Note: the PDK is modified. The flow below ran on IHP SG13G2 with a modified .lib file, in which the cells' delays, pin capacitances and power were randomly rescaled. The results are therefore not those of the original IHP SG13G2. The other PDK files (.lef, .gds, wire RC) are unchanged.

$ cat config.mk
export PLATFORM = ihp-sg13g2
export DESIGN_NAME = dmem_arbiter
export DESIGN_NICKNAME = d
export VERILOG_FILES = /design/src/rtl/dmem_arbiter_pkg.sv /design/src/rtl/dmem_arbiter.sv
export SDC_FILE = /design/constraint.sdc
export NUM_CORES = 1
export LEC_CHECK = 0
export ABC_AREA = 1
export ABC_CLOCK_PERIOD_IN_PS = 2420
export BUFFER_PORTS_ARGS = -buffer_cell sg13g2_buf_2
export CELL_PAD_IN_SITES_DETAIL_PLACEMENT = 1
export CELL_PAD_IN_SITES_GLOBAL_PLACEMENT = 1
export CORE_ASPECT_RATIO = 2
export CORE_MARGIN = 22
export CORE_UTILIZATION = 19
export CTS_CLUSTER_DIAMETER = 60
export CTS_CLUSTER_SIZE = 8
export DETAILED_ROUTE_END_ITERATION = 7
export LIB_FILES = /design/modified/sg13g2_stdcell_typ_1p20V_25C.lib
export PLACE_DENSITY = 0.91
export SLEW_MARGIN = 20
export SYNTH_ARGS = -nofsm -noshare
export SYNTH_HDL_FRONTEND = slang
export SYNTH_SLANG_ARGS = --single-unit
$ cat constraint.sdc
create_clock -name gated_clk -period 2.42 [get_ports gated_clk]
set_input_delay 0.363 -clock gated_clk [delete_from_list [all_inputs] [get_ports gated_clk]]
set_output_delay 0.363 -clock gated_clk [all_outputs]
set_load 0.005 [all_outputs]
$ cat src/rtl/dmem_arbiter_pkg.sv
// Shared widths and FSM state encodings for the data-RAM arbiter.
package dmem_arbiter_pkg;

  localparam int unsigned RAM_ADDR_WIDTH = 12;
  localparam int unsigned RAM_DATA_WIDTH = 32;
  localparam int unsigned BE_WIDTH       = 4;

  typedef enum logic [1:0] {
    S_IDLE   = 2'd0,
    S_CPU_RD = 2'd1,
    S_AUX_RD = 2'd2
  } arb_state_e;

endpackage

$ cat src/rtl/dmem_arbiter.sv
// Single-port BRAM arbiter: CPU-first sharing with an aux requester, plus the
// stall/write-back-inhibit sequencing that turns a CPU load into 2 cycles.
module dmem_arbiter
  import dmem_arbiter_pkg::*;
#(
  parameter int unsigned ADDR_WIDTH   = RAM_ADDR_WIDTH,
  parameter int unsigned DATA_WIDTH   = RAM_DATA_WIDTH,
  parameter int unsigned STARVE_LIMIT = 4
) (
  input  logic                  gated_clk,
  input  logic                  rst,
  input  logic                  cpu_r_enb,
  input  logic                  cpu_w_enb,
  input  logic [ADDR_WIDTH-1:0] cpu_r_addr,
  input  logic [ADDR_WIDTH-1:0] cpu_w_addr,
  input  logic [DATA_WIDTH-1:0] cpu_w_dat,
  input  logic [BE_WIDTH-1:0]   cpu_w_byte_enb,
  output logic [DATA_WIDTH-1:0] cpu_r_dat,
  output logic                  cpu_stall,
  output logic                  cpu_wb_inhibit,
  input  logic                  aux_req,
  input  logic                  aux_we,
  input  logic [ADDR_WIDTH-1:0] aux_addr,
  input  logic [DATA_WIDTH-1:0] aux_wdat,
  input  logic [BE_WIDTH-1:0]   aux_be,
  output logic                  aux_gnt,
  output logic                  aux_rvalid,
  output logic [DATA_WIDTH-1:0] aux_rdat,
  output logic                  ram_en,
  output logic [BE_WIDTH-1:0]   ram_we,
  output logic [ADDR_WIDTH-3:0] ram_addr,
  output logic [DATA_WIDTH-1:0] ram_wdat,
  input  logic [DATA_WIDTH-1:0] ram_rdat
);

  localparam int unsigned CNT_W = (STARVE_LIMIT < 1) ? 1 : $clog2(STARVE_LIMIT + 1);

  arb_state_e       state;
  arb_state_e       state_nxt;
  logic [CNT_W-1:0] starve_cnt;
  logic             starve_sat;
  logic             cpu_req;
  logic             aux_win;
  logic             cpu_win;

  // Byte offsets are irrelevant to a word-wide port.
  logic unused_addr_bits;
  assign unused_addr_bits = ^{cpu_r_addr[1:0], cpu_w_addr[1:0], aux_addr[1:0]};

  assign cpu_req    = cpu_r_enb | cpu_w_enb;
  assign starve_sat = (starve_cnt >= CNT_W'(STARVE_LIMIT));
  assign aux_win    = (state == S_IDLE) && aux_req && (!cpu_req || starve_sat);
  assign cpu_win    = (state == S_IDLE) && !aux_win && cpu_req;

  // State register.
  always_ff @(posedge gated_clk or posedge rst) begin
    if (rst) state <= S_IDLE;
    else     state <= state_nxt;
  end

  // Next-state logic; a store (even alongside a load) never leaves S_IDLE.
  always_comb begin
    state_nxt = state;
    case (state)
      S_IDLE: begin
        if (aux_win)                     state_nxt = aux_we ? S_IDLE : S_AUX_RD;
        else if (cpu_win && !cpu_w_enb)  state_nxt = S_CPU_RD;
        else                             state_nxt = S_IDLE;
      end
      S_CPU_RD: state_nxt = S_IDLE;
      S_AUX_RD: state_nxt = S_IDLE;
      default:  state_nxt = S_IDLE;
    endcase
  end

  // Anti-starvation counter: counts consecutive denied aux cycles.
  always_ff @(posedge gated_clk or posedge rst) begin
    if (rst) begin
      starve_cnt <= '0;
    end else if (aux_req && !aux_win) begin
      if (!starve_sat) starve_cnt <= starve_cnt + CNT_W'(1);
    end else begin
      starve_cnt <= '0;
    end
  end

  // Output logic; everything is held at zero while reset is asserted.
  always_comb begin
    cpu_r_dat      = '0;
    cpu_stall      = 1'b0;
    cpu_wb_inhibit = 1'b0;
    aux_gnt        = 1'b0;
    aux_rvalid     = 1'b0;
    aux_rdat       = '0;
    ram_en         = 1'b0;
    ram_we         = '0;
    ram_addr       = '0;
    ram_wdat       = '0;
    if (!rst) begin
      cpu_r_dat = ram_rdat;
      aux_rdat  = ram_rdat;
      case (state)
        S_IDLE: begin
          if (aux_win) begin
            aux_gnt        = 1'b1;
            ram_en         = 1'b1;
            ram_we         = aux_we ? aux_be : '0;
            ram_addr       = aux_addr[ADDR_WIDTH-1:2];
            ram_wdat       = aux_wdat;
            cpu_stall      = cpu_req;
            cpu_wb_inhibit = cpu_req;
          end else if (cpu_win && cpu_w_enb) begin
            ram_en   = 1'b1;
            ram_we   = cpu_w_byte_enb;
            ram_addr = cpu_w_addr[ADDR_WIDTH-1:2];
            ram_wdat = cpu_w_dat;
          end else if (cpu_win) begin
            ram_en         = 1'b1;
            ram_addr       = cpu_r_addr[ADDR_WIDTH-1:2];
            ram_wdat       = cpu_w_dat;
            cpu_stall      = 1'b1;
            cpu_wb_inhibit = 1'b1;
          end
        end
        S_AUX_RD: begin
          aux_rvalid     = 1'b1;
          cpu_stall      = cpu_req;
          cpu_wb_inhibit = cpu_req;
        end
        default: ;
      endcase
    end
  end

endmodule

$ cat ihp-sg13g2_excerpts/config.mk
# Excerpt of ihp-sg13g2/config.mk
# A value set with ?= is a default, which the design's own settings replace.
export DONT_USE_CELLS += \
sg13g2_lgcp_1 \
sg13g2_sighold \
sg13g2_slgcp_1 \
sg13g2_dfrbp_2
export IO_PLACER_V ?= Metal2
export IO_PLACER_H ?= Metal3
export MIN_ROUTING_LAYER    ?= Metal2
export MAX_ROUTING_LAYER    ?= Metal5
$ cat ihp-sg13g2_excerpts/tech.lef
# Excerpt of ihp-sg13g2/lef/sg13g2_tech.lef
LAYER Metal1
  TYPE ROUTING ;
  DIRECTION HORIZONTAL ;
  PITCH 0.42 ;
  WIDTH 0.16 ;
END Metal1
LAYER Metal2
  TYPE ROUTING ;
  DIRECTION VERTICAL ;
  PITCH 0.48 ;
  WIDTH 0.20 ;
END Metal2
LAYER Metal3
  TYPE ROUTING ;
  DIRECTION HORIZONTAL ;
  PITCH 0.42 ;
  WIDTH 0.20 ;
END Metal3
LAYER Metal4
  TYPE ROUTING ;
  DIRECTION VERTICAL ;
  PITCH 0.48 ;
  WIDTH 0.20 ;
END Metal4
LAYER Metal5
  TYPE ROUTING ;
  DIRECTION HORIZONTAL ;
  PITCH 0.42 ;
  WIDTH 0.20 ;
END Metal5
# Excerpt of ihp-sg13g2/lef/sg13g2_stdcell.lef
SITE CoreSite
  CLASS CORE ;
  SIZE 0.48 BY 3.78 ;
END CoreSite
$ cat ihp-sg13g2_excerpts/setRC.tcl
# Excerpt of ihp-sg13g2/setRC.tcl
# kohm/um and pF/um, for estimates until the routed wires are extracted.
set_layer_rc -layer Metal2 -resistance 2.53519E-03 -capacitance 1.69121E-04
set_layer_rc -layer Metal3 -resistance 1.54329E-03 -capacitance 1.82832E-04
set_layer_rc -layer Metal4 -resistance 6.31424E-04 -capacitance 1.66454E-04
set_layer_rc -layer Metal5 -resistance 6.84051E-04 -capacitance 8.57431E-05
set_wire_rc -signal -resistance 2.07259E-03 -capacitance 1.73072E-04
set_wire_rc -clock -resistance 2.48603E-03 -capacitance 1.44812E-04
$ cat ihp-sg13g2_excerpts/modified/cells.lib
/* Modified .lib (not the original IHP SG13G2 values) */
/* An excerpt, not the whole library; the values are the modified ones that the flow read. Cells:
   for some kinds of gate, the type with the most total area after synthesis of the first run. It
   also covers part of the worst setup path after synthesis of the first run. Some of that path's
   arcs have their delay table, with only the index points near the path's slews and loads. The
   other tables are samples, cut to their first index points. Everything else is left out. */
/* /design/modified/sg13g2_stdcell_typ_1p20V_25C.lib (modified) */
library (sg13g2_stdcell_typ_1p20V_25C) {
  delay_model : table_lookup;
  capacitive_load_unit (1,pf);
  leakage_power_unit : "1pW";
  time_unit : "1ns";
  voltage_unit : "1V";
  nom_voltage : 1.2;
  power_lut_template (POWER_7x7ds1) {
    variable_1 : input_transition_time;
    variable_2 : total_output_net_capacitance;
  }
  lu_table_template (TIMING_DELAY_7x7ds1) {
    variable_1 : input_net_transition;
    variable_2 : total_output_net_capacitance;
  }
  cell (sg13g2_a21oi_1) {
    area : 9.072;
    cell_leakage_power : 48.0803;
    pin (Y) {
      direction : "output";
      function : "!((A1*A2)+B1)";
      max_capacitance : 0.3;
    }
    pin (A1) {
      direction : "input";
      capacitance : 0.00337559;
      rise_capacitance : 0.00334423;
      fall_capacitance : 0.00340695;
    }
    pin (A2) {
      direction : "input";
      capacitance : 0.00341543;
      rise_capacitance : 0.00346732;
      fall_capacitance : 0.00336354;
    }
    pin (B1) {
      direction : "input";
      capacitance : 0.00322368;
      rise_capacitance : 0.00330266;
      fall_capacitance : 0.00314472;
    }
  }
  cell (sg13g2_a21oi_2) {
    area : 14.5152;
    pin (Y) {
      direction : "output";
      function : "!((A1*A2)+B1)";
      max_capacitance : 0.6;
      timing () {
        related_pin : "A1";
        timing_sense : negative_unate;
        timing_type : combinational;
        cell_rise (TIMING_DELAY_7x7ds1) {
          index_1 ("0.0186, 0.0966");
          index_2 ("0.001, 0.0468");
          values ( \
            "0.0273211, 0.114253", \
            "0.0430707, 0.134972" \
          );
        }
      }
    }
    pin (A1) {
      direction : "input";
      capacitance : 0.0065106;
      rise_capacitance : 0.00644908;
      fall_capacitance : 0.00657212;
    }
    pin (A2) {
      direction : "input";
      capacitance : 0.00680991;
      rise_capacitance : 0.00691192;
      fall_capacitance : 0.0067079;
    }
    pin (B1) {
      direction : "input";
      capacitance : 0.00631692;
      rise_capacitance : 0.00647545;
      fall_capacitance : 0.00615839;
    }
  }
  cell (sg13g2_and2_1) {
    area : 9.072;
    cell_leakage_power : 121.097;
    pin (X) {
      direction : "output";
      function : "(A*B)";
      max_capacitance : 0.3;
      timing () {
        related_pin : "A";
        timing_sense : positive_unate;
        timing_type : combinational;
        cell_rise (TIMING_DELAY_7x7ds1) {
          index_1 ("0.0186, 0.0966");
          index_2 ("0.001, 0.0234");
          values ( \
            "0.051712, 0.105364", \
            "0.07682, 0.131231" \
          );
        }
      }
      internal_power () {
        related_pin : "B";
        rise_power (POWER_7x7ds1) {
          index_1 ("0.0186, 0.0966");
          index_2 ("0.001, 0.0234");
          values ( \
            "0.00754897, 0.00793777", \
            "0.0073108, 0.00765885" \
          );
        }
      }
    }
    pin (A) {
      direction : "input";
      capacitance : 0.00322905;
      rise_capacitance : 0.00323135;
      fall_capacitance : 0.00322674;
    }
    pin (B) {
      direction : "input";
      capacitance : 0.00322087;
      rise_capacitance : 0.00328866;
      fall_capacitance : 0.00315308;
    }
  }
  cell (sg13g2_buf_1) {
    area : 7.2576;
    cell_leakage_power : 80.5314;
    pin (X) {
      direction : "output";
      function : "A";
      max_capacitance : 0.3;
    }
    pin (A) {
      direction : "input";
      capacitance : 0.00298767;
      rise_capacitance : 0.0030264;
      fall_capacitance : 0.00294895;
    }
  }
  cell (sg13g2_buf_2) {
    area : 9.072;
    pin (X) {
      direction : "output";
      function : "A";
      max_capacitance : 0.6;
      timing () {
        related_pin : "A";
        timing_sense : positive_unate;
        timing_type : combinational;
        cell_fall (TIMING_DELAY_7x7ds1) {
          index_1 ("0.0186, 0.0966");
          index_2 ("0.001, 0.0468, 0.078");
          values ( \
            "0.0634896, 0.127471, 0.164014", \
            "0.101222, 0.166555, 0.203187" \
          );
        }
      }
    }
    pin (A) {
      direction : "input";
      capacitance : 0.00345742;
      rise_capacitance : 0.00351516;
      fall_capacitance : 0.00339969;
    }
  }
  cell (sg13g2_dfrbpq_1) {
    area : 48.9888;
    cell_leakage_power : 250.153;
    pin (Q) {
      direction : "output";
      function : "IQ";
      max_capacitance : 0.3;
      timing () {
        related_pin : "CLK";
        timing_sense : non_unate;
        timing_type : rising_edge;
        cell_rise (TIMING_DELAY_7x7ds1) {
          index_1 ("0.0186, 0.0966");
          index_2 ("0.001, 0.0234");
          values ( \
            "0.134428, 0.190538", \
            "0.166739, 0.223344" \
          );
        }
      }
    }
    pin (CLK) {
      direction : "input";
      capacitance : 0.00376676;
      rise_capacitance : 0.00403832;
      fall_capacitance : 0.00344995;
    }
    pin (D) {
      direction : "input";
      capacitance : 0.00193068;
      rise_capacitance : 0.00191696;
      fall_capacitance : 0.00194442;
    }
    pin (RESET_B) {
      direction : "input";
      capacitance : 0.00691786;
      rise_capacitance : 0.00693136;
      fall_capacitance : 0.0069066;
    }
    ff (IQ,IQN) {
      clear : "RESET_B'";
      clocked_on : "CLK";
      next_state : "D";
    }
  }
  cell (sg13g2_inv_1) {
    area : 5.4432;
    cell_leakage_power : 25.2013;
    pin (Y) {
      direction : "output";
      function : "!(A)";
      max_capacitance : 0.3;
    }
    pin (A) {
      direction : "input";
      capacitance : 0.00398576;
      rise_capacitance : 0.00405769;
      fall_capacitance : 0.00391384;
    }
  }
  cell (sg13g2_inv_2) {
    area : 7.2576;
    pin (Y) {
      direction : "output";
      function : "!(A)";
      max_capacitance : 0.6;
      timing () {
        related_pin : "A";
        timing_sense : negative_unate;
        timing_type : combinational;
        cell_rise (TIMING_DELAY_7x7ds1) {
          index_1 ("0.0186, 0.0966");
          index_2 ("0.001, 0.0468, 0.078");
          values ( \
            "0.0198488, 0.0935753, 0.141579", \
            "0.0373665, 0.140655, 0.190584" \
          );
        }
      }
    }
    pin (A) {
      direction : "input";
      capacitance : 0.00788808;
      rise_capacitance : 0.0080292;
      fall_capacitance : 0.00774696;
    }
  }
  cell (sg13g2_nand2_1) {
    area : 7.2576;
    cell_leakage_power : 50.3723;
    pin (Y) {
      direction : "output";
      function : "!(A*B)";
      max_capacitance : 0.3;
      internal_power () {
        related_pin : "B";
        rise_power (POWER_7x7ds1) {
          index_1 ("0.0186, 0.0966, 0.174");
          index_2 ("0.001, 0.0234");
          values ( \
            "0.00136189, 0.00146489", \
            "0.00125538, 0.00136985", \
            "0.0013366, 0.0013268" \
          );
        }
      }
    }
    pin (A) {
      direction : "input";
      capacitance : 0.00323224;
      rise_capacitance : 0.00327896;
      fall_capacitance : 0.00318553;
    }
    pin (B) {
      direction : "input";
      capacitance : 0.00333549;
      rise_capacitance : 0.00346755;
      fall_capacitance : 0.00320342;
    }
  }
  cell (sg13g2_nand2b_1) {
    area : 9.072;
    pin (Y) {
      direction : "output";
      function : "!(!A_N*B)";
      max_capacitance : 0.3;
      timing () {
        related_pin : "B";
        timing_sense : negative_unate;
        timing_type : combinational;
        cell_fall (TIMING_DELAY_7x7ds1) {
          index_1 ("0.0186, 0.0966");
          index_2 ("0.001, 0.0234, 0.039");
          values ( \
            "0.0412624, 0.144432, 0.214144", \
            "0.0666743, 0.183083, 0.253803" \
          );
        }
      }
    }
    pin (A_N) {
      direction : "input";
      capacitance : 0.00251124;
      rise_capacitance : 0.00254475;
      fall_capacitance : 0.00247773;
    }
    pin (B) {
      direction : "input";
      capacitance : 0.00338841;
      rise_capacitance : 0.00352096;
      fall_capacitance : 0.00325588;
    }
  }
  cell (sg13g2_nor3_1) {
    area : 9.072;
    cell_leakage_power : 41.837;
    pin (Y) {
      direction : "output";
      function : "!(A+B+C)";
      max_capacitance : 0.3;
      timing () {
        related_pin : "A";
        timing_sense : negative_unate;
        timing_type : combinational;
        cell_rise (TIMING_DELAY_7x7ds1) {
          index_1 ("0.0186, 0.0966");
          index_2 ("0.001, 0.0234, 0.039");
          values ( \
            "0.0829079, 0.29765, 0.445113", \
            "0.110527, 0.327223, 0.475148" \
          );
        }
      }
    }
    pin (A) {
      direction : "input";
      capacitance : 0.00286043;
      rise_capacitance : 0.00282162;
      fall_capacitance : 0.00289923;
    }
    pin (B) {
      direction : "input";
      capacitance : 0.00287115;
      rise_capacitance : 0.00286202;
      fall_capacitance : 0.00288029;
    }
    pin (C) {
      direction : "input";
      capacitance : 0.00275382;
      rise_capacitance : 0.00282737;
      fall_capacitance : 0.00268027;
    }
  }
  cell (sg13g2_o21ai_1) {
    area : 9.072;
    cell_leakage_power : 51.9224;
    pin (Y) {
      direction : "output";
      function : "!((A1+A2)*B1)";
      max_capacitance : 0.3;
      timing () {
        related_pin : "A2";
        timing_sense : negative_unate;
        timing_type : combinational;
        cell_rise (TIMING_DELAY_7x7ds1) {
          index_1 ("0.0186, 0.0966");
          index_2 ("0.001, 0.0234");
          values ( \
            "0.0497112, 0.183909", \
            "0.0747128, 0.214193" \
          );
        }
      }
      internal_power () {
        related_pin : "B1";
        rise_power (POWER_7x7ds1) {
          index_1 ("0.0186, 0.0966, 0.174");
          index_2 ("0.001, 0.0234, 0.039");
          values ( \
            "0.0012083, 0.00157471, 0.00156927", \
            "0.00109887, 0.00140631, 0.00143412", \
            "0.00120466, 0.00130311, 0.00140039" \
          );
        }
      }
    }
    pin (A1) {
      direction : "input";
      capacitance : 0.00337155;
      rise_capacitance : 0.00346418;
      fall_capacitance : 0.00327892;
    }
    pin (A2) {
      direction : "input";
      capacitance : 0.0033406;
      rise_capacitance : 0.00352754;
      fall_capacitance : 0.00315366;
    }
    pin (B1) {
      direction : "input";
      capacitance : 0.00320963;
      rise_capacitance : 0.00329962;
      fall_capacitance : 0.00311964;
    }
  }
}
Results with the modified .lib:
==> Yosys cells after proc, flatten, opt, wreduce, memory -nomap -nowiden <==
Index checks and enable logic that the tools add are counted.
{ "totals": {"romBits": 0, "output_inout_bits": 115, "ram_bits": 0, "latch_bits": 0, "ff_bits": 5, "in_bits": 146, "mem_count": 0} }
{ "op_classes": {"bitwise_logic": 1, "shifts": 0, "div": 0, "reduce_logical": 12, "eq_ne": 2, "muxes": 36, "n_addsub": 1, "magnitude_cmp": 1, "mul": 0} }
{ "op_table": {"columns": ["op", "n"], "rows": [
  ["$mux 32", 6],
  ["$mux 10", 5],
  ["$mux 4", 5],
  ["$mux 1", 14],
  ["$logic_and 1x1->1", 7],
  ["$mux 2", 3],
  ["$mux 3", 2],
  ["$add 3x1->3 const B", 1],
  ["$ge 3x3->1 const B", 1],
  ["$logic_not 1->1", 3],
  ["$eq 2x2->1 const B", 1],
  ["$logic_not 2->1", 1],
  ["$ne 2x2->1 const B", 1],
  ["$pmux 1 s2", 1],
  ["$logic_or 1x1->1", 1],
  ["$or 1x1->1", 1]
]} }

==> Logic depth before layout (Yosys ltp) <==
Gate-level depths: netlist of the first run.
{ "depth": {"depth_word": 12, "mapped_depth": 8, "ltp_nobuf": 6} }

==> Worst setup path after synthesis of the first run <==
OpenSTA, ideal clock, no wires.
{ "synth_timing": {"path_kind": "input port to output port", "startpoint": "input port cpu_w_enb", "endpoint": "output port ram_wdat[22]", "path_stages": 7, "path_slack_ps": 1122, "t_required_ps": 2057, "t_arrival_ps": 935, "n_path_buf": 2, "cell_sequence": "inv_2 -> nand2b_1 -> a21oi_2 -> nand3_1 -> buf_2 -> buf_4 -> o21ai_1"} }
{ "synth_between": {"elab_chain_len": 12} }
{ "synth_rtl": {"columns": ["item", "line_no", "source"], "rows": [
  ["start: declaration", "dmem_arbiter.sv:13", "input logic cpu_w_enb,"],
  ["$or 1x1->1", "dmem_arbiter.sv:50", "assign cpu_req = cpu_r_enb | cpu_w_enb;"],
  ["$logic_not 1->1", "dmem_arbiter.sv:52", "assign aux_win = (state == S_IDLE) && aux_req && (!cpu_req || starve_sat);"],
  ["$logic_or 1x1->1", "dmem_arbiter.sv:52", null],
  ["$logic_and 1x1->1", "dmem_arbiter.sv:52", null],
  ["$logic_not 1->1", "dmem_arbiter.sv:53", "assign cpu_win = (state == S_IDLE) && !aux_win && cpu_req;"],
  ["$logic_and 1x1->1 (2 in a row)", "dmem_arbiter.sv:53", null],
  ["$mux 32 or $logic_and 1x1->1 (tied branches)", "dmem_arbiter.sv:117, dmem_arbiter.sv:112", null],
  ["$mux 32", "dmem_arbiter.sv:112", "end else if (cpu_win && cpu_w_enb) begin"],
  ["$mux 32 *", "dmem_arbiter.sv:104", "if (aux_win) begin"],
  ["$mux 32 *", "dmem_arbiter.sv:102", "case (state)"],
  ["$mux 32 *", "dmem_arbiter.sv:99", "if (!rst) begin"],
  ["end: declaration", "dmem_arbiter.sv:32", "output logic [DATA_WIDTH-1:0] ram_wdat,"]
]} }
Every way passes the cells marked *; elsewhere a longest branch is shown, timed or not.

==> Worst setup path after layout of the first run <==
{ "layout_timing": {"startpoint": "input port cpu_w_enb", "endpoint": "output port ram_wdat[2]"} }
The elaborated chain is that of the path after synthesis.

==> The excerpt's cells in the synthesized netlist of the first run <==
{ "synth_cells_by_type": {"columns": ["cell", "n", "total_area_um2"], "rows": [
  ["nand2_1", 50, 362.9],
  ["and2_1", 34, 308.4],
  ["o21ai_1", 34, 308.4],
  ["buf_1", 38, 275.8],
  ["inv_1", 48, 261.3],
  ["a21oi_1", 28, 254.0],
  ["dfrbpq_1", 5, 244.9],
  ["nor3_1", 13, 117.9],
  ["a21oi_2", 2, 29.0],
  ["buf_2", 1, 9.1],
  ["nand2b_1", 1, 9.1],
  ["inv_2", 1, 7.3],
  ["types not in the excerpt (7)", 21, 283.0],
  ["all cells", 276, 2471.2]
]} }

==> Slew, load and delay along the worst setup path after synthesis of the first run <==
OpenSTA, ideal clock, no wires.
{ "synth_path_start": {"path_kind": "input port to output port", "port_arrival_ns": 0.3630} }
{ "synth_path_arcs": {"columns": ["cell", "pins", "edges", "input_transition_ns", "load_cap_pF", "cell_delay_ns", "out_arrival_ns"], "rows": [
  ["inv_2", "A to Y", "fall to rise", 0.0000, 0.0068, 0.0241, 0.3871],
  ["nand2b_1", "B to Y", "rise to fall", 0.0199, 0.0100, 0.0832, 0.4703],
  ["a21oi_2", "A1 to Y", "fall to rise", 0.0772, 0.0196, 0.0759, 0.5461],
  ["nand3_1", "A to Y", "rise to fall", 0.0697, 0.0034, 0.0829, 0.6290],
  ["buf_2", "A to X", "fall to fall", 0.0702, 0.0235, 0.1203, 0.7493],
  ["buf_4", "A to X", "fall to fall", 0.0514, 0.0323, 0.1040, 0.8533],
  ["o21ai_1", "A2 to Y", "fall to rise", 0.0416, 0.0050, 0.0813, 0.9347]
]} }
{ "synth_path_end": {"t_arrival_ns": 0.9347, "t_required_ns": 2.0570, "path_slack_ns": 1.1223} }

Results with the modified .lib:
==> results of run 1 <==
==> path summary, 6_finish.rpt <==
| kind | start | end |
|---|---|---|
| worst min register to register | starve_cnt[1] | starve_cnt[2] |
| worst max register to register | starve_cnt[2] | starve_cnt[0] |
| worst min-delay path | starve_cnt[1] | starve_cnt[2] |
| max in group asynchronous | rst | starve_cnt[0] |
| worst max-delay path | cpu_w_enb | ram_wdat[2] |
| min in group asynchronous | rst | state[0] |
==> cell type report <==
| type | count | area, sq um | share of cell area (%) |
|---|---|---|---|
| clock buffers | 3 | 70.8 | 1.54 |
| clock inverters | 1 | 5.44 | 0.119 |
| inverters | 49 | 269 | 5.86 |
| multi-input cells | 175 | 1510 | 33.0 |
| repair buffers | 278 | 2480 | 54.1 |
| flip-flops and latches | 5 | 245 | 5.35 |
==> flip-flops by register name, indices dropped and copies added, names as in the netlist <==
signal	cells
state	2
starve_cnt	3
==> through the flow <==
stage	setup slack (ns)	instances	hold WS, ns	power, mW
2_1_floorplan	1.12	276	0.251	0.216
3_3_place_gp	0.589	507	0.260	0.395
3_5_place_dp	0.589	507	0.296	0.408
4_1_cts	0.585	511	0.303	0.550
5_1_grt	0.470	511	0.323	0.582
6_report	0.603	511	0.294	0.546
==> critical path, cell delays in order <==
cell and delay (ns):
buf_2 0.08, inv_2 0.04, nand2b_1 0.11, a21oi_2 0.09, nand3_1 0.31, buf_1 0.23, o21ai_1 0.11, buf_2 0.11
==> layer usage <==
metal | share of wire (%) | track usage (%) | vias up
Metal1 | - | - | 1302
Metal2 | 55 | 21.4 | 1099
Metal3 | 44 | 12.4 | 25
Metal4 | 1.2 | 0.0927 | 0
Metal5 | 0 | 0 | -
==> power groups by stage <==
stage / Combinational (mW) / Clock, mW / Sequential [mW]
after floorplan: 0.124 / 0 / 0.0920
after global placement: 0.302 / 0 / 0.0922
after detailed placement: 0.316 / 0 / 0.0928
after CTS: 0.316 / 0.141 / 0.0922
after global routing: 0.344 / 0.146 / 0.0929
final: 0.314 / 0.139 / 0.0922
==> placed cells by master (no fill, tap or decap) <==
| cell | synthesis | routed |
|---|---|---|
| a21oi_2 | 2 | 2 |
| nand2b_1 | 1 | 1 |
| nand4_1 | 4 | 4 |
| and2_1 | 34 | 34 |
| and2_2 | 2 | 2 |
| inv_1 | 48 | 49 |
| a21oi_1 | 28 | 28 |
| o21ai_1 | 34 | 34 |
| inv_2 | 1 | 1 |
| nor2_2 | 1 | 1 |
| nor2_1 | 5 | 5 |
| buf_1 | 38 | 23 |
| buf_8 | 5 | 3 |
| nand2_1 | 50 | 50 |
| buf_2 | 1 | 255 |
| nand3_1 | 1 | 1 |
| nor3_1 | 13 | 13 |
| dfrbpq_1 | 5 | 5 |
==> cells by family (layout without fill, tap and decap cells) <==
kind of cell | Yosys count | in the layout | share of synthesized area (%)
buffers and inverters | 96 | 331 | 28.9
AOI/OAI and AO/OA | 64 | 64 | 23.9
DFF | 5 | 5 | 9.91
and+or+nand+nor | 111 | 111 | 37.2
==> key figures, run 1 <==
Critical path
  • Critical Path End Type: output pin
  • Critical Path AT: between 1 and 1.5 ns
  • R2r worst-path depth: 5
  • CP Data Required Time: 2.06 ns
  • Worst setup SP type: primary input
  • R2R Setup Slk: approximately 1.7 ns
  • Crit Path Class: primary input to output pin
  • Maximum fanout along the worst path: 8

Pwr
  • P_sw: approximately 0.19 mW
  • Internal power: approximately 0.36 mW
  • Largest vdd supply drop: 0.00141 V
  • Sw frac: 34.8%
  • Pwr dens: about 120 nW/um^2
  • Comb pwr share: 57.6%
  • Sequential power share: 16.9%
  • LEAKAGE: between 300 and 400 nW
  • Clock power frac: roughly a quarter

Floorplan
  • Die extent in y: around 200 um
  • Boundary Pins: ~260
  • Tapcells: 0
  • Total die area: approximately 26000 sq um
  • Row count: 42
  • Initial Util: between 10% and 20%
  • Area of the core: 12700 sq um
  • Die Wd: 125 um

Cells and area
  • Post-route cell area: 4580 sq um
  • Post-layout util: between 30 and 40%
  • Antenna diodes: 0
  • Syn-to-layout area delta: 85.4%
  • Share of post-route cells with drive strength above 1: around 52%
  • Nets: 658
  • Filler Cells Inserted: ~1100

CTS
  • Post-CTS setup buffer count: 0
  • Root buffer cell: buf_8
  • Deepest clock path buffer count: 2
  • CTS Buf Count: 3
  • Hold buffer count at cts: 0
  • Htree depth: 1
  • CTS tree: done
  • CTS Sinks: 5
  • CTS clock-pin slew for the worst setup and hold paths: about 0.020 ns
  • Worst-Skew Late Latency: roughly 0.13 ns
  • Post-cts sizing count: 0

Global routing
  • Gr usage total: about 8.2%
  • First-pass GRT wire length: 22000 um
  • Pin count of the biggest net entering global routing: 9
  • Initial antenna violation count: 0
  • Vias in the first global route: about 2500
  • Total congestion overflow: 0

Timing
  • Slew Viols, Final: 0
  • Crit path time final: between 1.5 and 2 ns
  • Worst slew margin: 86.5%
  • Final Hold Vio Count: 0
  • Total negative slack: 0 ns
  • Fmax: between 500 and 600 MHz
  • Final setup viols: 0
  • RSZ-0062 raised after global routing: false
  • Max-fanout violation count: 0
  • Part of the cycle the worst path needs: around three quarters
  • Clk_skew: roughly 0.00073 ns
  • Slew @ Worst Pin: roughly 0.34 ns

Worst hold path
  • Worst hold path stage count: 2
  • Class of the worst hold path: flop to flop

Synthesis
  • Syn Nets: 422
  • Prevailing post-synth register cell: dfrbpq_1
  • Synthesized area: around 2500 sq um
  • Mapped Avg Cell Area: between 8 and 9 sq um
  • Synth top area share: between 10 and 15%
  • Synth top area cells: nand2_1 15%, and2_1 12%, o21ai_1 12%
  • Top-count cell post-synth: nand2_1
  • Register area share after synthesis: under 10%
  • Synth Warn #: 1
  • Commonest cells post-synth: 50 x nand2_1, 48 x inv_1, 38 x buf_1, 34 x and2_1, 34 x o21ai_1
  • Post-synth top area cell: nand2_1
  • Flip-flop and latch count after synthesis: 5
  • Cell count after synthesis: approximately 280
  • Synth cell types: 19

Detailed routing
  • Metal3 WL: about 7000 um
  • Post-route ant nets: 0
  • Drc violations: 0
  • Metal4 wire len: 186 um
  • Final wirelength: about 16000 um
  • Avg WL per Cell: a little over 30 um
  • Vias/cell: roughly 4.7
  • Metal2 wire length: 8650 um
  • Pre-antenna DRT Iters: 4
  • Initial DRC Count: 90
  • Via Count: approximately 2400

Outcome
  • Outcome: completed

Placement
  • Routability cong.: 0.687
  • Number of buffer cells added on primary ports: approximately 250
  • Post-DP Area: 4510 sq um
  • Post-detail-place hpwl: 14800 um

Flow run
  • Max_cap viols: 0
(Power assumes the default switching activity.)
==> inputs of run 2 (changes only) <==
- ABC_CLOCK_PERIOD_IN_PS: 2420 -> 1700
- CORE_UTILIZATION: 19 -> 17
- PLACE_DENSITY: 0.91 -> 0.83
- clock period: 2.42 -> 1.7 ns (I/O delays scaled with it)
Results with the modified .lib:
==> key figures, run 2 (synthesis gave the netlist of run 1 again) <==
CTS
  • Deepest clock path buffer count: 2 (unchanged)
  • CTS Buf Count: 3 (unchanged)
  • Post-cts sizing count: 0 (unchanged)
  • Root buffer cell: buf_8 (unchanged)
  • Post-CTS setup buffer count: 0 (unchanged)
  • Worst-Skew Late Latency: 0.13 ns (about the same)
  • Htree depth: 1 (unchanged)
  • CTS Sinks: 5 (unchanged)
  • CTS tree: done (unchanged)
  • CTS clock-pin slew for the worst setup and hold paths: 0.02 ns (about the same)
  • Hold buffer count at cts: 0 (unchanged)

Timing
  • Crit path time final: 1.53 ns
  • Worst slew margin: 91.4% (was 86.5%)
  • Total negative slack: 0 ns (unchanged)
  • Worst setup margin: 0.166 ns (was 0.603 ns)
  • Slew Viols, Final: 0 (unchanged)
  • Max-fanout violation count: 0 (unchanged)
  • Fmax: 652 MHz
  • Slew @ Worst Pin: 0.217 ns (was 0.338 ns)
  • RSZ-0062 raised after global routing: false (unchanged)
  • Part of the cycle the worst path needs: 90.2%
  • Final Hold Vio Count: 0 (unchanged)
  • Final setup viols: 0 (unchanged)
  • Clk_skew: 0.0000774 ns (was 0.000732 ns)

Global routing
  • GR Util Metal2: 20.6% (was 21.4%)
  • Total congestion overflow: 0 (unchanged)
  • Metal4 Use GR: 0% (was 0.0927%)
  • GR Util Metal3: 10.7% (was 12.4%)
  • Pin count of the biggest net entering global routing: 9 (unchanged)
  • First-pass GRT wire length: 21700 um (was 22000 um)
  • Initial antenna violation count: 0 (unchanged)
  • Busiest grt layer: Metal2 (unchanged)
  • Vias in the first global route: 2473 (was 2515)
  • Gr usage total: 7.57% (was 8.19%)

Critical path
  • Critical Path AT: 1.28 ns (was 1.45 ns)
  • Crit Path Class: primary input to output pin (unchanged)
  • Worst setup SP type: primary input (unchanged)
  • Critical Path End Type: output pin (unchanged)
  • Maximum fanout along the worst path: 8 (unchanged)
  • CP Data Required Time: 1.44 ns (was 2.06 ns)

Worst hold path
  • Class of the worst hold path: flop to flop (unchanged)

Detailed routing
  • Pre-antenna DRT Iters: 4 (unchanged)
  • Drc violations: 0 (unchanged)
  • Via Count: 2412 (was 2426)
  • Final wirelength: 16200 um (was 15800 um)
  • Post-route ant nets: 0 (unchanged)
  • Avg WL per Cell: 31.8 um (was 30.9 um)
  • Vias/cell: 4.73 (was 4.75)
  • Initial DRC Count: 87 (was 90)

Cells and area
  • Largest Register: starve_cnt (unchanged)
  • Share of post-route cells with drive strength above 1: 51.8% (was 51.7%)
  • Filler Cells Inserted: 1219 (was 1122)
  • Max FFs per register: 3 (unchanged)
  • Commonest non-fill, non-tap cell in the layout: buf_2 (unchanged)
  • Nets: 657 (was 658)
  • Largest registers: starve_cnt: 3 flops, state: 2 flops (unchanged)
  • Antenna diodes: 0 (unchanged)
  • Commonest non-fill, non-tap cells in the layout: 254 x buf_2, 50 x nand2_1, 49 x inv_1, 34 x and2_1, 34 x o21ai_1 (was 255 x buf_2, 50 x nand2_1, 49 x inv_1, 34 x and2_1, 34 x o21ai_1)
  • Syn-to-layout area delta: 85.3% (was 85.4%)

Pwr
  • Pwr dens: 170 nW/um^2 (was 119 nW/um^2)
  • Largest vdd supply drop: 0.00136 V (was 0.00141 V)
  • Clock power frac: 25.5% (about the same)
  • LEAKAGE: 388 nW (was 326 nW)
  • Internal power: 0.506 mW (was 0.355 mW)
  • Sequential power share: 16.9% (about the same)
  • Sw frac: 34.8% (about the same)
  • P_sw: 0.270 mW (was 0.190 mW)
  • Comb pwr share: 57.6% (about the same)

Floorplan
  • Row count: 44 (was 42)
  • Die extent in y: 215 um (was 205 um)
  • Total die area: 27700 sq um (was 25600 sq um)
  • Tapcells: 0 (unchanged)
  • Die Wd: 129 um (was 125 um)
  • Initial Util: 17.5% (was 19.4%)
  • Area of the core: 14100 sq um (was 12700 sq um)
  • Boundary Pins: 261 (unchanged)

Placement
  • Routability cong.: 0.659 (was 0.687)
  • Post-detail-place hpwl: 15100 um (was 14800 um)
  • Worst slack, placed: 0.144 ns (was 0.589 ns)
  • Number of buffer cells added on primary ports: 254 (unchanged)

Flow run
  • Max_cap viols: 0 (unchanged)

Outcome
  • Outcome: completed (unchanged)
[run 2: routing by layer]
layer,vias to the layer above,wire (um)
Metal1,1296,-
Metal2,1072,9220
Metal3,42,6690
Metal4,2,297
Metal5,-,3
[run 2: power groups by stage]
stage               Sequential (mW)  Clock (mW)  Combinational [mW]
floorplan                     0.131           0               0.177
global placement              0.132           0               0.434
detailed placement            0.132           0               0.450
CTS                           0.131       0.200               0.452
global route                  0.132       0.207               0.489
finish                        0.131       0.198               0.448
[run 2: path summary, 6_finish.rpt]
| check | slack (ns) | startpoint | cells after the start | to |
|---|---|---|---|---|
| min in group asynchronous | 0.66 | rst | 3 | starve_cnt[2] |
| max | 0.17 | cpu_w_enb | 9 | ram_wdat[20] |
| max reg2reg | 0.89 | starve_cnt[2] | 5 | starve_cnt[1] |
| max in group asynchronous | 0.88 | rst | 4 | starve_cnt[0] |
| min | 0.27 | starve_cnt[1] | 2 | starve_cnt[2] |
| min reg2reg | 0.27 | starve_cnt[1] | 2 | starve_cnt[2] |
[run 2: through the flow]
step / power, mW / util, % / std cells / area (sq um) / hold slack (ns)
finish: 0.777 / 32.4 / 510 / 4580 / 0.275
floorplan: 0.308 / - / 276 / 2470 / 0.251
global placement: 0.566 / 31.9 / 506 / 4500 / 0.270
detailed placement: 0.582 / 31.9 / 506 / 4500 / 0.273
CTS: 0.783 / 32.4 / 510 / 4580 / 0.280
global route: 0.828 / 32.4 / 510 / 4580 / 0.295
[run 2: worst max-delay path, cell delays in order]
cell	delay, ns
buf_2	0.08
inv_2	0.05
nand2b_1	0.11
a21oi_2	0.10
nand3_1	0.14
buf_4	0.14
buf_1	0.16
o21ai_1	0.12
buf_2	0.11
[run 2: final cells by class]
class                           instances  area, sq um  area share, %
Timing Repair Buffer                  277         2480           54.1
Multi-Input combinational cell        175         1510           33.0
Inverter                               49          269           5.86
Sequential cell                         5          245           5.35
Clock buffer                            3         70.8           1.55
Clock inverter                          1         5.44          0.119
==> inputs of run 3 (changes only) <==
- ABC_AREA: 1 -> default
- CORE_UTILIZATION: 17 -> 18
- PLACE_DENSITY: 0.83 -> 0.84
Results with the modified .lib:
==> key figures, run 3 <==
Detailed routing
  • Post-route ant nets: 0 (unchanged)
  • Final wirelength: 17100 um (was 16200 um)
  • Initial DRC Count: 117 (was 87)
  • Avg WL per Cell: 34.6 um (was 31.8 um)
  • Vias/cell: 5.18 (was 4.73)
  • Pre-antenna DRT Iters: 4 (unchanged)
  • Via Count: 2568 (was 2412)
  • Drc violations: 0 (unchanged)

Placement
  • Post-detail-place hpwl: 15900 um (was 15100 um)
  • Number of buffer cells added on primary ports: 254 (unchanged)
  • Dpl cells: 492 (was 506)
  • Routability cong.: 0.673 (was 0.659)

Floorplan
  • Initial Util: 18.3% (was 17.5%)
  • Row count: 44 (unchanged)
  • Boundary Pins: 261 (unchanged)
  • Tapcells: 0 (unchanged)
  • Area of the core: 13900 sq um (was 14100 sq um)
  • Die Wd: 128 um (was 129 um)
  • Die extent in y: 212 um (was 215 um)
  • Total die area: 27200 sq um (was 27700 sq um)

Global routing
  • Initial antenna violation count: 0 (unchanged)
  • Pin count of the biggest net entering global routing: 9 (unchanged)
  • First-pass GRT wire length: 23400 um (was 21700 um)
  • Total congestion overflow: 0 (unchanged)
  • Gr usage total: 8.27% (was 7.57%)
  • Vias in the first global route: 2657 (was 2473)

Cells and area
  • Fin cells: 496 (was 510)
  • Largest registers: starve_cnt: 3 flops, state: 2 flops (unchanged)
  • Filler Cells Inserted: 1182 (was 1219)
  • Nets: 643 (was 657)
  • Max FFs per register: 3 (unchanged)
  • Share of post-route cells with drive strength above 1: 53.6% (was 51.8%)
  • Antenna diodes: 0 (unchanged)
  • Syn-to-layout area delta: 85.2% (was 85.3%)
  • Commonest non-fill, non-tap cells in the layout: 258 x buf_2, 36 x nor2b_1, 33 x o21ai_1, 33 x nand2_1, 32 x nand3_1 (was 254 x buf_2, 50 x nand2_1, 49 x inv_1, 34 x and2_1, 34 x o21ai_1)
  • Commonest non-fill, non-tap cell in the layout: buf_2 (unchanged)
  • Largest Register: starve_cnt (unchanged)

Pwr
  • LEAKAGE: 372 nW (was 388 nW)
  • Pwr dens: 170 nW/um^2 (about the same)
  • Largest vdd supply drop: 0.00108 V (was 0.00136 V)

Synthesis
  • Synthesized area: 2540 sq um (was 2470 sq um)
  • Cell count after synthesis: 259 (was 276)
  • Synth top area share: 12.8% (was 14.7%)
  • Syn Nets: 405 (was 422)
  • Commonest cells post-synth: 42 x buf_1, 36 x nor2b_1, 33 x nand2_1, 33 x o21ai_1, 32 x nand3_1 (was 50 x nand2_1, 48 x inv_1, 38 x buf_1, 34 x and2_1, 34 x o21ai_1)
  • Synth cell types: 22 (was 19)
  • Register area share after synthesis: 9.64% (was 9.91%)
  • Prevailing post-synth register cell: dfrbpq_1 (unchanged)
  • Top-count cell post-synth: buf_1 (was nand2_1)
  • Post-synth top area cell: nor2b_1 (was nand2_1)
  • Flip-flop and latch count after synthesis: 5 (unchanged)
  • Synth top area cells: nor2b_1 13%, buf_1 12%, o21ai_1 12% (was nand2_1 15%, and2_1 12%, o21ai_1 12%)
  • Synth Warn #: 1 (unchanged)
  • Mapped Avg Cell Area: 9.81 sq um (was 8.95 sq um)

Timing
  • Worst slew margin: 90.5% (was 91.4%)
  • Final setup viols: 0 (unchanged)
  • Part of the cycle the worst path needs: 94.2% (was 90.2%)
  • Max-fanout violation count: 0 (unchanged)
  • Slew Viols, Final: 0 (unchanged)
  • Slew @ Worst Pin: 0.239 ns (was 0.217 ns)
  • Fmax: 625 MHz (was 652 MHz)
  • RSZ-0062 raised after global routing: false (unchanged)
  • Clk_skew: 0.00142 ns (was 0.0000774 ns)
  • Total negative slack: 0 ns (unchanged)
  • Crit path time final: 1.60 ns (was 1.53 ns)
  • Final Hold Vio Count: 0 (unchanged)

CTS
  • Worst-Skew Late Latency: 0.13 ns (about the same)
  • Htree depth: 1 (unchanged)
  • CTS Sinks: 5 (unchanged)
  • Root buffer cell: buf_8 (unchanged)
  • Post-CTS setup buffer count: 0 (unchanged)
  • Hold buffer count at cts: 0 (unchanged)
  • CTS Buf Count: 3 (unchanged)
  • Deepest clock path buffer count: 2 (unchanged)
  • CTS clock-pin slew for the worst setup and hold paths: 0.02 ns (about the same)
  • CTS tree: done (unchanged)

Critical path
  • CP Data Required Time: 1.44 ns (about the same)
  • Crit Path Class: primary input to output pin (unchanged)
  • Critical Path AT: 1.35 ns (was 1.28 ns)
  • Worst setup SP type: primary input (unchanged)
  • Maximum fanout along the worst path: 8 (unchanged)
  • Critical Path End Type: output pin (unchanged)

Outcome
  • Outcome: completed (unchanged)

Flow run
  • Max_cap viols: 0 (unchanged)

Worst hold path
  • Class of the worst hold path: flop to flop (unchanged)
[run 3: changes by cell type in the layout (fill, tap and decap cells not counted), sizes merged, moves of 10 or more]
cell   previous run  this run
buf             280       292
nor2b             0        36
nand2            50        33
a21o              0        14
and2             36         5
nand3             1        32
a22oi             0        10
inv              50         5
a21oi            30         1
[run 3: metrics by stage]
step / cell area (sq um) / worst slack, ns / total power, mW / hold WS [ns] / util, %
after global placement: 4630 / 0.123 / 0.583 / 0.248 / 33.3
after global routing: 4710 / 0.00859 / 0.849 / 0.276 / 33.9
final: 4710 / 0.0991 / 0.799 / 0.270 / 33.9
after detailed placement: 4630 / 0.0849 / 0.599 / 0.265 / 33.3
after CTS: 4700 / 0.0755 / 0.802 / 0.270 / 33.9
after floorplan: 2540 / 0.540 / 0.315 / 0.240 / -
[run 3: worst paths after layout]
path                            endpoint           from  depth (start not counted)  slack [ns]
setup / recovery            ram_wdat[31]      cpu_w_enb                          8         0.1
hold / removal             starve_cnt[2]  starve_cnt[0]                          2        0.27
setup reg to reg                state[1]       state[1]                          5        0.72
hold reg to reg            starve_cnt[2]  starve_cnt[0]                          2        0.27
max in group asynchronous  starve_cnt[2]            rst                          4        0.86
min in group asynchronous  starve_cnt[1]            rst                          3        0.63
[run 3: final cells by class]
class	instances	area [sq um]	share of cell area, %
repair buffers	289	2580	54.8
multi-input cells	194	1780	37.9
flip-flops and latches	5	245	5.20
clock buffers	3	70.8	1.50
inverters	4	21.8	0.463
clock inverters	1	5.44	0.116
[run 3: per-layer routing]
| layer | global-route usage, % | routed length (um) | up-vias |
|---|---|---|---|
| Metal3 | 13.8 | 8630 | 31 |
| Metal2 | 19.9 | 8350 | 1207 |
| Metal1 | - | - | 1330 |
| Metal4 | 0 | 170 | 0 |
| Metal5 | 0 | 0 | - |
[run 3: cell families (layout without fill, tap and decap cells)]
| group | count (synthesis) | count (layout) | share of synthesized area, % |
|---|---|---|---|
| AND/OR/NAND/NOR | 135 | 135 | 46.2 |
| flip-flops | 5 | 5 | 9.64 |
| buffers and inverters | 60 | 297 | 20.2 |
| AO/OA/AOI/OAI | 58 | 58 | 23.4 |
| XOR/XNOR | 1 | 1 | 0.571 |
[run 3: critical path, stage by stage]
cell and delay (ns):
buf_2 0.11, nor2_1 0.17, nor2_2 0.10, or2_1 0.23, buf_4 0.15, buf_4 0.11
o21ai_1 0.11, buf_2 0.12
[run 3: where the power goes]
part	switching, mW	total [mW]	internal, mW
sequential	0.00567	0.132	0.126
combinational	0.218	0.466	0.248
clock	0.0523	0.202	0.149
[run 3: repair_timing]
item                       4_1_cts  5_1_grt
resized for setup                0        1
setup endpoints to repair        0        3
hold endpoints to repair         0        0
